<file path="config.mk">
export PLATFORM = ihp-sg13g2
export DESIGN_NAME = mux_2_1_rr_arb
export DESIGN_NICKNAME = d
export VERILOG_FILES = /design/src/rtl/mux_2_1_rr_arb_pkg.sv /design/src/rtl/mux_2_1_rr_pick_2.sv /design/src/rtl/mux_2_1_rr_arb.sv
export SDC_FILE = /design/constraint.sdc
export NUM_CORES = 1
export LEC_CHECK = 0
export BUFFER_PORTS_ARGS = -buffer_cell sg13g2_buf_2
export CORE_AREA = 17 17 80 83
export CTS_CLUSTER_SIZE = 8
export DETAILED_ROUTE_END_ITERATION = 7
export DIE_AREA = 0 0 97 100
export GPL_TIMING_DRIVEN = 0
export PLACE_DENSITY_LB_ADDON = 0.1
export SYNTH_ARGS = -nofsm -noshare
export SYNTH_HDL_FRONTEND = slang
export SYNTH_SLANG_ARGS = --single-unit
export TNS_END_PERCENT = 5
</file>
<file path="constraint.sdc">
create_clock -name clk -period 1.3 [get_ports clk]
set_input_delay 0.26 -clock clk [delete_from_list [all_inputs] [get_ports clk]]
set_output_delay 0.26 -clock clk [all_outputs]
set_load 0.01 [all_outputs]
</file>
<file path="src/rtl/mux_2_1_rr_arb_pkg.sv">
// Shared constants for the 2:1 round-robin packet arbiter: FSM state codes,
// source ids and a helper that maps a source to its lock state.
package mux_pkg;

  localparam logic [1:0] ST_IDLE   = 2'd0;
  localparam logic [1:0] ST_LOCK_A = 2'd1;
  localparam logic [1:0] ST_LOCK_B = 2'd2;

  localparam logic SRC_A = 1'b0;
  localparam logic SRC_B = 1'b1;

  typedef enum logic [1:0] {
    IDLE   = ST_IDLE,
    LOCK_A = ST_LOCK_A,
    LOCK_B = ST_LOCK_B
  } state_t;

  function automatic state_t lock_of(input logic src);
    return (src == SRC_B) ? LOCK_B : LOCK_A;
  endfunction

endpackage

</file>
<file path="src/rtl/mux_2_1_rr_pick_2.sv">
// Combinational two-way round-robin pick. While a packet is locked the grant is
// pinned to the owner regardless of either request.
module rr_pick_2
  import mux_pkg::*;
(
  input  logic       req_a,
  input  logic       req_b,
  input  logic       ptr,
  input  logic [1:0] lock_state,
  output logic       grant,
  output logic       grant_vld
);

  always_comb begin
    grant     = SRC_A;
    grant_vld = 1'b0;
    if (lock_state == ST_LOCK_A) begin
      grant     = SRC_A;
      grant_vld = 1'b1;
    end else if (lock_state == ST_LOCK_B) begin
      grant     = SRC_B;
      grant_vld = 1'b1;
    end else if (req_a && req_b) begin
      // ptr is the last winner, so the other source goes next
      grant     = ~ptr;
      grant_vld = 1'b1;
    end else if (req_a) begin
      grant     = SRC_A;
      grant_vld = 1'b1;
    end else if (req_b) begin
      grant     = SRC_B;
      grant_vld = 1'b1;
    end
  end

endmodule

</file>
<file path="src/rtl/mux_2_1_rr_arb.sv">
// Two-source packet arbiter feeding a registered output stage; s tells the
// downstream 2:1 mux which source produced the registered beat.
module mux_2_1_rr_arb
  import mux_pkg::*;
#(
  parameter int WIDTH   = 8,
  parameter int FIRST_B = 0
) (
  input  logic             clk,
  input  logic             rst,
  input  logic             a_valid,
  input  logic [WIDTH-1:0] a_data,
  input  logic             a_last,
  output logic             a_ready,
  input  logic             b_valid,
  input  logic [WIDTH-1:0] b_data,
  input  logic             b_last,
  output logic             b_ready,
  output logic             out_valid,
  output logic [WIDTH-1:0] out_data,
  output logic             out_last,
  input  logic             out_ready,
  output logic             s,
  output logic [1:0]       state
);

  // valid/ready: a beat moves on x when x_valid & x_ready in the same cycle;
  // ready is granted only when the output register is empty or draining.
  state_t     state_q;
  logic       ptr_q;
  logic       grant;
  logic       grant_vld;
  logic       load;
  logic       xfer;
  logic [WIDTH-1:0] sel_data;
  logic       sel_last;

  rr_pick_2 u_pick (
    .req_a      (a_valid),
    .req_b      (b_valid),
    .ptr        (ptr_q),
    .lock_state (state_q),
    .grant      (grant),
    .grant_vld  (grant_vld)
  );

  assign load     = !out_valid || out_ready;
  assign a_ready  = load && grant_vld && (grant == SRC_A);
  assign b_ready  = load && grant_vld && (grant == SRC_B);
  assign xfer     = (a_valid && a_ready) || (b_valid && b_ready);
  assign sel_data = (grant == SRC_B) ? b_data : a_data;
  assign sel_last = (grant == SRC_B) ? b_last : a_last;
  assign state    = state_q;

  always_ff @(posedge clk or posedge rst) begin
    if (rst) begin
      out_valid <= 1'b0;
      out_data  <= '0;
      out_last  <= 1'b0;
      s         <= SRC_A;
      state_q   <= IDLE;
      ptr_q     <= (FIRST_B != 0) ? SRC_A : SRC_B;
    end else if (xfer) begin
      out_valid <= 1'b1;
      out_data  <= sel_data;
      out_last  <= sel_last;
      s         <= grant;
      if (sel_last) begin
        state_q <= IDLE;
        ptr_q   <= grant;
      end else begin
        state_q <= lock_of(grant);
      end
    end else if (out_ready) begin
      out_valid <= 1'b0;
    end
  end

endmodule

</file>
==> results of run 1 <==
flip-flops by register name (all words and copies together), names as in the netlist:
| register | flops |
|---|---|
| ptr_q | 1 |
| out_data | 8 |
| out_valid | 1 |
| out_last | 1 |
| state | 2 |
| s | 1 |
cell families (layout without fill, tap and decap cells):
logic type	Yosys count	in the layout	share of synthesized area
multiplexers	19	19	0.263
flip-flops	14	14	0.510
AND/OR/NAND/NOR	14	14	0.0972
AO/OA/AOI/OAI	10	10	0.0742
buffers and inverters	6	54	0.0445
XOR/XNOR	1	1	0.0108
final cells by class:
cell class / instances / share of cell area
plain buffers: 2 / 0.0215
multi-input cells: 44 / 0.338
clock buffers: 3 / 0.0154
flip-flops and latches: 14 / 0.389
inverters: 4 / 0.0123
repair buffers: 45 / 0.223
cells in the final DEF (no fill, tap or decap), types with 2 or more instances in the layout:
cell,Yosys,layout
mux2_2,5,5
o21ai_1,3,3
dfrbpq_1,14,12
dfrbpq_2,0,2
inv_1,4,4
nor2_1,3,3
nand2b_1,2,2
buf_2,0,41
a21oi_1,5,5
buf_1,0,7
nor3_1,2,2
nor2b_1,2,2
mux2_1,14,14
per-stage QoR:
stage	TNS (ns)	worst slack [ns]
6_report	0	0.0873
5_1_grt	0	0.00974
4_1_cts	0	0.000470
3_5_place_dp	-1.23	-0.194
3_3_place_gp	-0.00868	-0.00868
2_1_floorplan	0	0.211
report_power, final:
group	internal [mW]	switching [mW]
clock network	0.0468	0.0900
logic	0.467	0.309
registers	0.862	0.0841
critical path, cell delays in order (launching register included):
cell and delay (ns):
dfrbpq_2 0.21, nand2b_1 0.09, nand3_1 0.10, a21oi_2 0.10, buf_8 0.09, nor2b_1 0.09
buf_2 0.09
repair_timing:
| item | in CTS | in global routing |
|---|---|---|
| gates cloned | 0 | 0 |
| resized for setup | 1 | 2 |
| hold buffers | 0 | 0 |
| setup buffers | 1 | 3 |
| pin swaps | 2 | 1 |
| endpoints found under the setup margin | 10 | 9 |
| hold endpoints to repair | 0 | 0 |
path summary, 6_finish.rpt:
check / slack, ns / to / cells after the start
max reg2reg: 0.10 / out_data[6] / 7
max: 0.09 / b_ready / 6
min in group asynchronous: 0.50 / out_data[3] / 3
min reg2reg: 0.32 / s / 2
max in group asynchronous: 0.73 / s / 3
min: 0.29 / state[1] / 3
per-layer routing:
| metal | track usage | wire, µm | up-vias |
|---|---|---|---|
| Metal5 | 0 | 0 | - |
| Metal4 | 0 | 17 | 0 |
| Metal3 | 0.0615 | 1120 | 8 |
| Metal2 | 0.122 | 1740 | 243 |
| Metal1 | - | - | 332 |
==> flow_summary.toml, run 1 <==
[status]
status = "finished clean"

[clock_tree]
clockRootBuffer = "buf_2"
htreeDepth = 1
cts_buffers = 3
clock-sinks = 14
clock_latency_ns = 0.18
clock_path_buffers = 2
clk_pin_slew_ns = 0.08
cts_tree = "done"

[layout]
fin_util = 0.469
drive_gt1_frac = 0.464
nets = 137
num_antenna_cells = 0
area_growth_pct = 31.7
fill_cells = 249
fin_cells = 112
register_area_um2 = 689
fin_area_um2 = 1770
multi_input_area_um2 = 599

[placed_design]
io_buffers = 37
place.gp.congestion = 0.483
dpl-instance-area_um2 = 1710
dpl.hpwl_mm = 2.37
dp.cells = 105

[timing]
rsz0062_at_grt = "false"
hold_viol_final = 0
clock.fmax_ghz = 0.825
drv_fanout = 0
slew_headroom = 0.906
slew_violations = 0
worst_pin_slew_ns = 0.236
period_minus_slack_ns = 1.21
period_share = 0.933
setup_viol = 0
skew_ns = 0.00560
whs_ns = 0.286

[grt]
grt_overflow_total = 0
grt_pass1_vias = 638
grtUsageTotal = 0.0436
antenna_found_initial = 0
grt_max_degree = 9
grt_pass1_wl_mm = 4.36

[floorplan]
ios = 38
num_rows = 16
die_area_um2 = 9700
die_w_um = 97
core_area_um2 = 3770
die_h_um = 100
start_util = 0.356
tap_cells = 0

[route]
dr_total_vias = 583
via_per_inst = 5.21
drt_wl_total_mm = 2.87
drtPass1Iterations = 4
drtIter0Drc = 32
ant_nets = 0
drc = 0
wl_per_cell_um = 25.6

[synthesis]
ys_ff_latch = 14
synth.net_count = 87
synth_top_cell_area_share = 0.510
netlist_area_um2 = 1340
synth_area_leader_cell = "dfrbpq_1"
synth_common_cells = "dfrbpq_1, mux2_1, a21oi_1, mux2_2, inv_1"
yosys_warnings = 1
syn_avg_cell_area_um2 = 21.0
ys.flop_type = "dfrbpq_1"
synth.distinct_cells = 20
ys_seq_area_frac = 0.510
yosys-top-cells-area = "dfrbpq_1, mux2_1, mux2_2"
syn-instance-count = 64

[run]
max-cap-violations = 0

[power_and_ir_drop]
leakagePower_nw = 131
vdd_drop_max_uv = 5800
power.total_mw = 1.86
powerDensity_nw_per_um2 = 1050

[hold_path]
holdCritPathClass = "input port to flop"
worstHoldStart = "b_last"

[critical_path]
cp.arrival_ns = 0.95
r2r-start = "ptr_q"
endpoint_kind = "output pin"
critical_path_class = "flop to output pin"
cp_max_fo = 3
cp-start-kind = "flop"
crit_start = "ptr_q"
cp.required_ns = 1.04
Power figures use the tool's default switching activity.
==> inputs of run 2 (changes only) <==
--- a/config.mk
+++ b/config.mk
@@ -6,6 +6,8 @@
 export NUM_CORES = 1
 export LEC_CHECK = 0
 export BUFFER_PORTS_ARGS = -buffer_cell sg13g2_buf_2
+export CELL_PAD_IN_SITES_DETAIL_PLACEMENT = 1
+export CELL_PAD_IN_SITES_GLOBAL_PLACEMENT = 1
 export CORE_AREA = 17 17 80 83
 export CTS_CLUSTER_SIZE = 8
 export DETAILED_ROUTE_END_ITERATION = 7
==> run 2 against run 1 <==
  * Critical path depth unchanged
  * Total power up 2.9%
  * Non-clock buffer count up 3
  * Critical endpoint unchanged
  * Largest cell class unchanged
  * Highest routed layer is now Metal3
==> flow_summary.toml, run 2 (same netlist as run 1, synthesis figures left out) <==
[route]
routed.top_layer = "Metal3"
drt_wl_total_mm = 3.20
drtIter0Drc = 25
drtPass1Iterations = 2
wl_metal3_mm = 1.32
wl_per_cell_um = 27.8
wl_metal2_mm = 1.87
drc = 0
route.metal4.wl_um = 0
ant_nets = 0
dr_total_vias = 626
via_per_inst = 5.44

[critical_path]
cp_top_family = "simple AND/OR/NAND/NOR gates"
endpoint_kind = "output pin"
critPathMaxStageDelay_ns = 0.21
r2r-start = "ptr_q"
cp_max_fo = 4
cp_slowest_cell = "dfrbpq_2"
critical_path_class = "flop to output pin"
worstPathCellList = "nand2b_2 > nand3_1 > a21oi_2 > buf_8 > nor2b_2 > buf_2"
crit_start = "ptr_q"
cp-start-kind = "flop"
cp.arrival_ns = 0.98
cp.required_ns = 1.04
reg2reg_slack_ns = 0.10
worstPathBufferInverterCount = 2

[hold_path]
worstHoldStart = "b_last"
holdCritPathClass = "input port to flop"

[power_and_ir_drop]
leakagePower_nw = 122
power_frac_clock = 0.076
vdd_drop_max_uv = 4340
combPwrFrac = 0.429
intPower_mw = 1.40
power.total_mw = 1.91
sw_frac_of_total = 0.267
powerDensity_nw_per_um2 = 1060
power.switching_mw = 0.511
seq_power_share = 0.495

[layout]
fin_util = 0.477
drive_gt1_frac = 0.470
area_growth_pct = 34.0
fill_cells = 277
nets = 140
largest_reg_flops = 8
regMostFlops = "out_data"
final_common_cell = "buf_2"
final_cell_mix = "buf_2, mux2_1, dfrbpq_1"
num_antenna_cells = 0

[grt]
grt_max_degree = 9
grtUsageTotal = 0.0485
grt_overflow_total = 0
antenna_found_initial = 0
grt_pass1_wl_mm = 4.88
grt_pass1_vias = 706

[clock_tree]
cts_hold_buf = 0
cts_tree = "done"
clock_path_buffers = 2
clockRootBuffer = "buf_2"
htreeDepth = 1
clock_latency_ns = 0.19
clk_pin_slew_ns = 0.09
clock-sinks = 14
cts_buffers = 3

[timing]
rsz0062_at_grt = "true"
slew_headroom = 0.895
worst_pin_slew_ns = 0.263
period_share = 0.951
period_minus_slack_ns = 1.24
slew_violations = 0
clock.fmax_ghz = 0.809
skew_ns = 0.00428
setup_viol = 0
hold_viol_final = 0
drv_fanout = 0
whs_ns = 0.268

[floorplan]
die_h_um = 100
num_rows = 16
die_area_um2 = 9700
core_area_um2 = 3770
start_util = 0.356
die_w_um = 97
ios = 38
tap_cells = 0

[placed_design]
dpl.hpwl_mm = 2.47
place.gp.congestion = 0.498
io_buffers = 37

[status]
status = "finished clean"

[run]
max-cap-violations = 0
## run 2: cell count changes in the layout (fill, tap and decap cells not counted)
cell	previous run	this run
nand2b_1	2	1
buf_1	7	10
nor2b_1	2	1
nor2b_2	0	1
nand2b_2	0	1
## run 2: final timing paths
| kind | end | cells after the start |
|---|---|---|
| hold / removal | state[1] | 3 |
| min in group asynchronous | out_data[3] | 3 |
| max in group asynchronous | out_data[1] | 3 |
| setup reg to reg | out_data[3] | 7 |
| setup / recovery | b_ready | 6 |
| hold reg to reg | s | 2 |
## run 2: per-layer routing
| layer | up-vias | global-route usage |
|---|---|---|
| Metal3 | 0 | 0.0695 |
| Metal4 | 0 | 0 |
| Metal2 | 288 | 0.134 |
| Metal1 | 338 | - |
| Metal5 | - | 0 |
## run 2: cell type report
class                           count  area, µm²  share of cell area
Timing Repair Buffer               48        417               0.232
Inverter                            4       21.8              0.0121
Multi-Input combinational cell     44        608               0.337
Sequential cell                    14        689               0.383
Clock buffer                        3       27.2              0.0151
Buffer                              2       38.1              0.0211
## run 2: metrics by stage
stage               std cells   TNS, ns  instance area, µm²  setup WS [ns]
floorplan                  64         0                1340          0.211
global placement          101  -0.00848                1680       -0.00848
detailed placement        105     -1.48                1710         -0.265
CTS                       112  -0.00881                1810       -0.00881
global route              115    -0.116                1800        -0.0361
finish                    115         0                1800         0.0637
## run 2: tightest hold or removal path: cells and delay by family
kind | cells | cell delay (ns)
and+or+nand+nor | 1 | 0.07
buffers and inverters | 1 | 0.06
AOI/OAI and AO/OA | 1 | 0.04
## run 2: power by group through the flow
stage / Clock, mW / Combinational (mW) / Sequential, mW
final: 0.145 / 0.821 / 0.946
after detailed placement: 0 / 0.778 / 0.959
after floorplan: 0 / 0.463 / 0.982
after CTS: 0.149 / 0.886 / 0.944
after global routing: 0.164 / 0.909 / 0.963
after global placement: 0 / 0.757 / 0.953
## run 2: what timing repair did
item,CTS,global route
setup buffers,4,4
pin swaps,3,1
resized for setup,6,3
setup endpoints to repair,9,9
==> inputs of run 3 (changes only) <==
==> constraint.sdc (replaced) <==
create_clock -name clk -period 1.2 [get_ports clk]
set_input_delay 0.24 -clock clk [delete_from_list [all_inputs] [get_ports clk]]
set_output_delay 0.24 -clock clk [all_outputs]
set_load 0.01 [all_outputs]
==> run 3 against run 2 <==
  * The run now ends with negative setup slack unresolved
  * Sequential share of layout area rose by 0.062 points
  * First-iteration DRC count fell by 48%
  * Total power rose by 9.4%
  * Wire length fell by 1.2%
  * Clock-buffer cell count did not move
  * Via count fell by 2.1%
  * Global-route usage barely moved
  * Critical path depth did not move
  * Core utilization barely moved
  * Critical path type unchanged
==> flow_summary.toml, run 3 (same netlist as run 1, synthesis figures left out) <==
[route]
drc = 0
drtPass1Iterations = 2
dr_total_vias = 613
wl_per_cell_um = 28.2
drtIter0Drc = 13
via_per_inst = 5.47
ant_nets = 0
drt_wl_total_mm = 3.16

[timing]
period_minus_slack_ns = 1.21
hold_viol_final = 0
worst_pin_slew_ns = 0.264
setup_viol = 1
slew_headroom = 0.895
clock.fmax_ghz = 0.824
rsz0062_at_grt = "true"
drv_fanout = 0
period_share = 1.01
slew_violations = 0
skew_ns = 0.00417
worst_slack_ns = -0.0133

[critical_path]
reg2reg_depth = 7
endpoint = "b_ready"
r2r-end = "out_data[7]"
cp_max_fo = 4
r2r-start = "ptr_q"
cp.required_ns = 0.96
cp.arrival_ns = 0.97
critical_path_class = "flop to output pin"
crit_start = "ptr_q"
endpoint_kind = "output pin"
cp-start-kind = "flop"
reg2reg_slack_ns = 0.01

[grt]
grt_pass1_wl_mm = 4.87
antenna_found_initial = 0
grtUsageTotal = 0.0484
grt_overflow_total = 0
grt_pass1_vias = 707
grt_max_degree = 9

[clock_tree]
clock_path_buffers = 2
cts_hold_buf = 0
clock-sinks = 14
clock_latency_ns = 0.19
cts_buffers = 3
clockRootBuffer = "buf_2"
htreeDepth = 1
cts_tree = "done"
clk_pin_slew_ns = 0.09

[placed_design]
dpl.hpwl_mm = 2.47
io_buffers = 37
place.gp.congestion = 0.498
dpl-instance-area_um2 = 1710

[layout]
area_growth_pct = 34.1
drive_gt1_frac = 0.500
largest_reg_flops = 8
nets = 137
num_antenna_cells = 0
regMostFlops = "out_data"
final_common_cell = "buf_2"
fill_cells = 273
fin_area_um2 = 1800
multi_input_area_um2 = 608
final_cell_mix = "buf_2, mux2_1, dfrbpq_1"
register_area_um2 = 691

[floorplan]
num_rows = 16
ios = 38
tap_cells = 0
die_h_um = 100
die_w_um = 97
die_area_um2 = 9700
start_util = 0.356
core_area_um2 = 3770

[power_and_ir_drop]
leakagePower_nw = 123
powerDensity_nw_per_um2 = 1160
power.total_mw = 2.09
vdd_drop_max_uv = 9380

[run]
max-cap-violations = 0

[hold_path]
holdCritPathClass = "input port to flop"

[status]
violations = "negative setup slack"
status = "finished, violations left"
run 3: where the power goes:
part           internal [mW]  total, mW  switching (mW)
Combinational          0.553      0.907           0.354
Sequential             0.936       1.03          0.0923
Clock                 0.0508      0.156           0.105
Total                   1.54       2.09           0.551
run 3: cell type report:
type / instances / area share
repair buffers: 45 / 0.231
multi-input cells: 44 / 0.337
flip-flops and latches: 14 / 0.383
plain buffers: 2 / 0.0211
clock buffers: 3 / 0.0151
inverters: 4 / 0.0121
run 3: routing by layer:
layer	wire length (µm)	GRT usage
Metal3	1330	0.0699
Metal5	0	0
Metal4	4	0
Metal2	1830	0.133
run 3: how the worst min path moves through the flow:
stage | startpoint | endpoint | slack, ns | cells past startpoint
floorplan | ptr_q | ptr_q | 0.29 | 2
global placement | s | s | 0.29 | 2
detailed placement | s | s | 0.31 | 2
CTS | b_last | state[1] | 0.24 | 3
global route | a_last | ptr_q | 0.26 | 3
finish | b_last | state[1] | 0.25 | 3
run 3: critical path, stage by stage (launching register included):
cell and delay, ns:
dfrbpq_2 0.21, nand2b_2 0.09, nand3_1 0.09, a21oi_2 0.12, buf_8 0.10, nor2b_2 0.09, buf_2 0.08
run 3: metrics by stage:
step | util | setup WS, ns | instances | hold slack, ns | setup TNS [ns]
2_1_floorplan | - | 0.145 | 64 | 0.294 | 0
3_3_place_gp | 0.445 | -0.0685 | 101 | 0.291 | -0.188
3_5_place_dp | 0.453 | -0.325 | 105 | 0.306 | -2.32
4_1_cts | 0.484 | -0.0862 | 112 | 0.243 | -0.265
5_1_grt | 0.478 | -0.107 | 112 | 0.256 | -0.683
6_report | 0.478 | -0.0133 | 112 | 0.250 | -0.0133
run 3: timing repair:
action                                  in CTS  in global routing
setup buffers                                4                  1
endpoints found under the setup margin      11                 13
gates resized for setup                     10                  4
pin swaps                                    3                  2
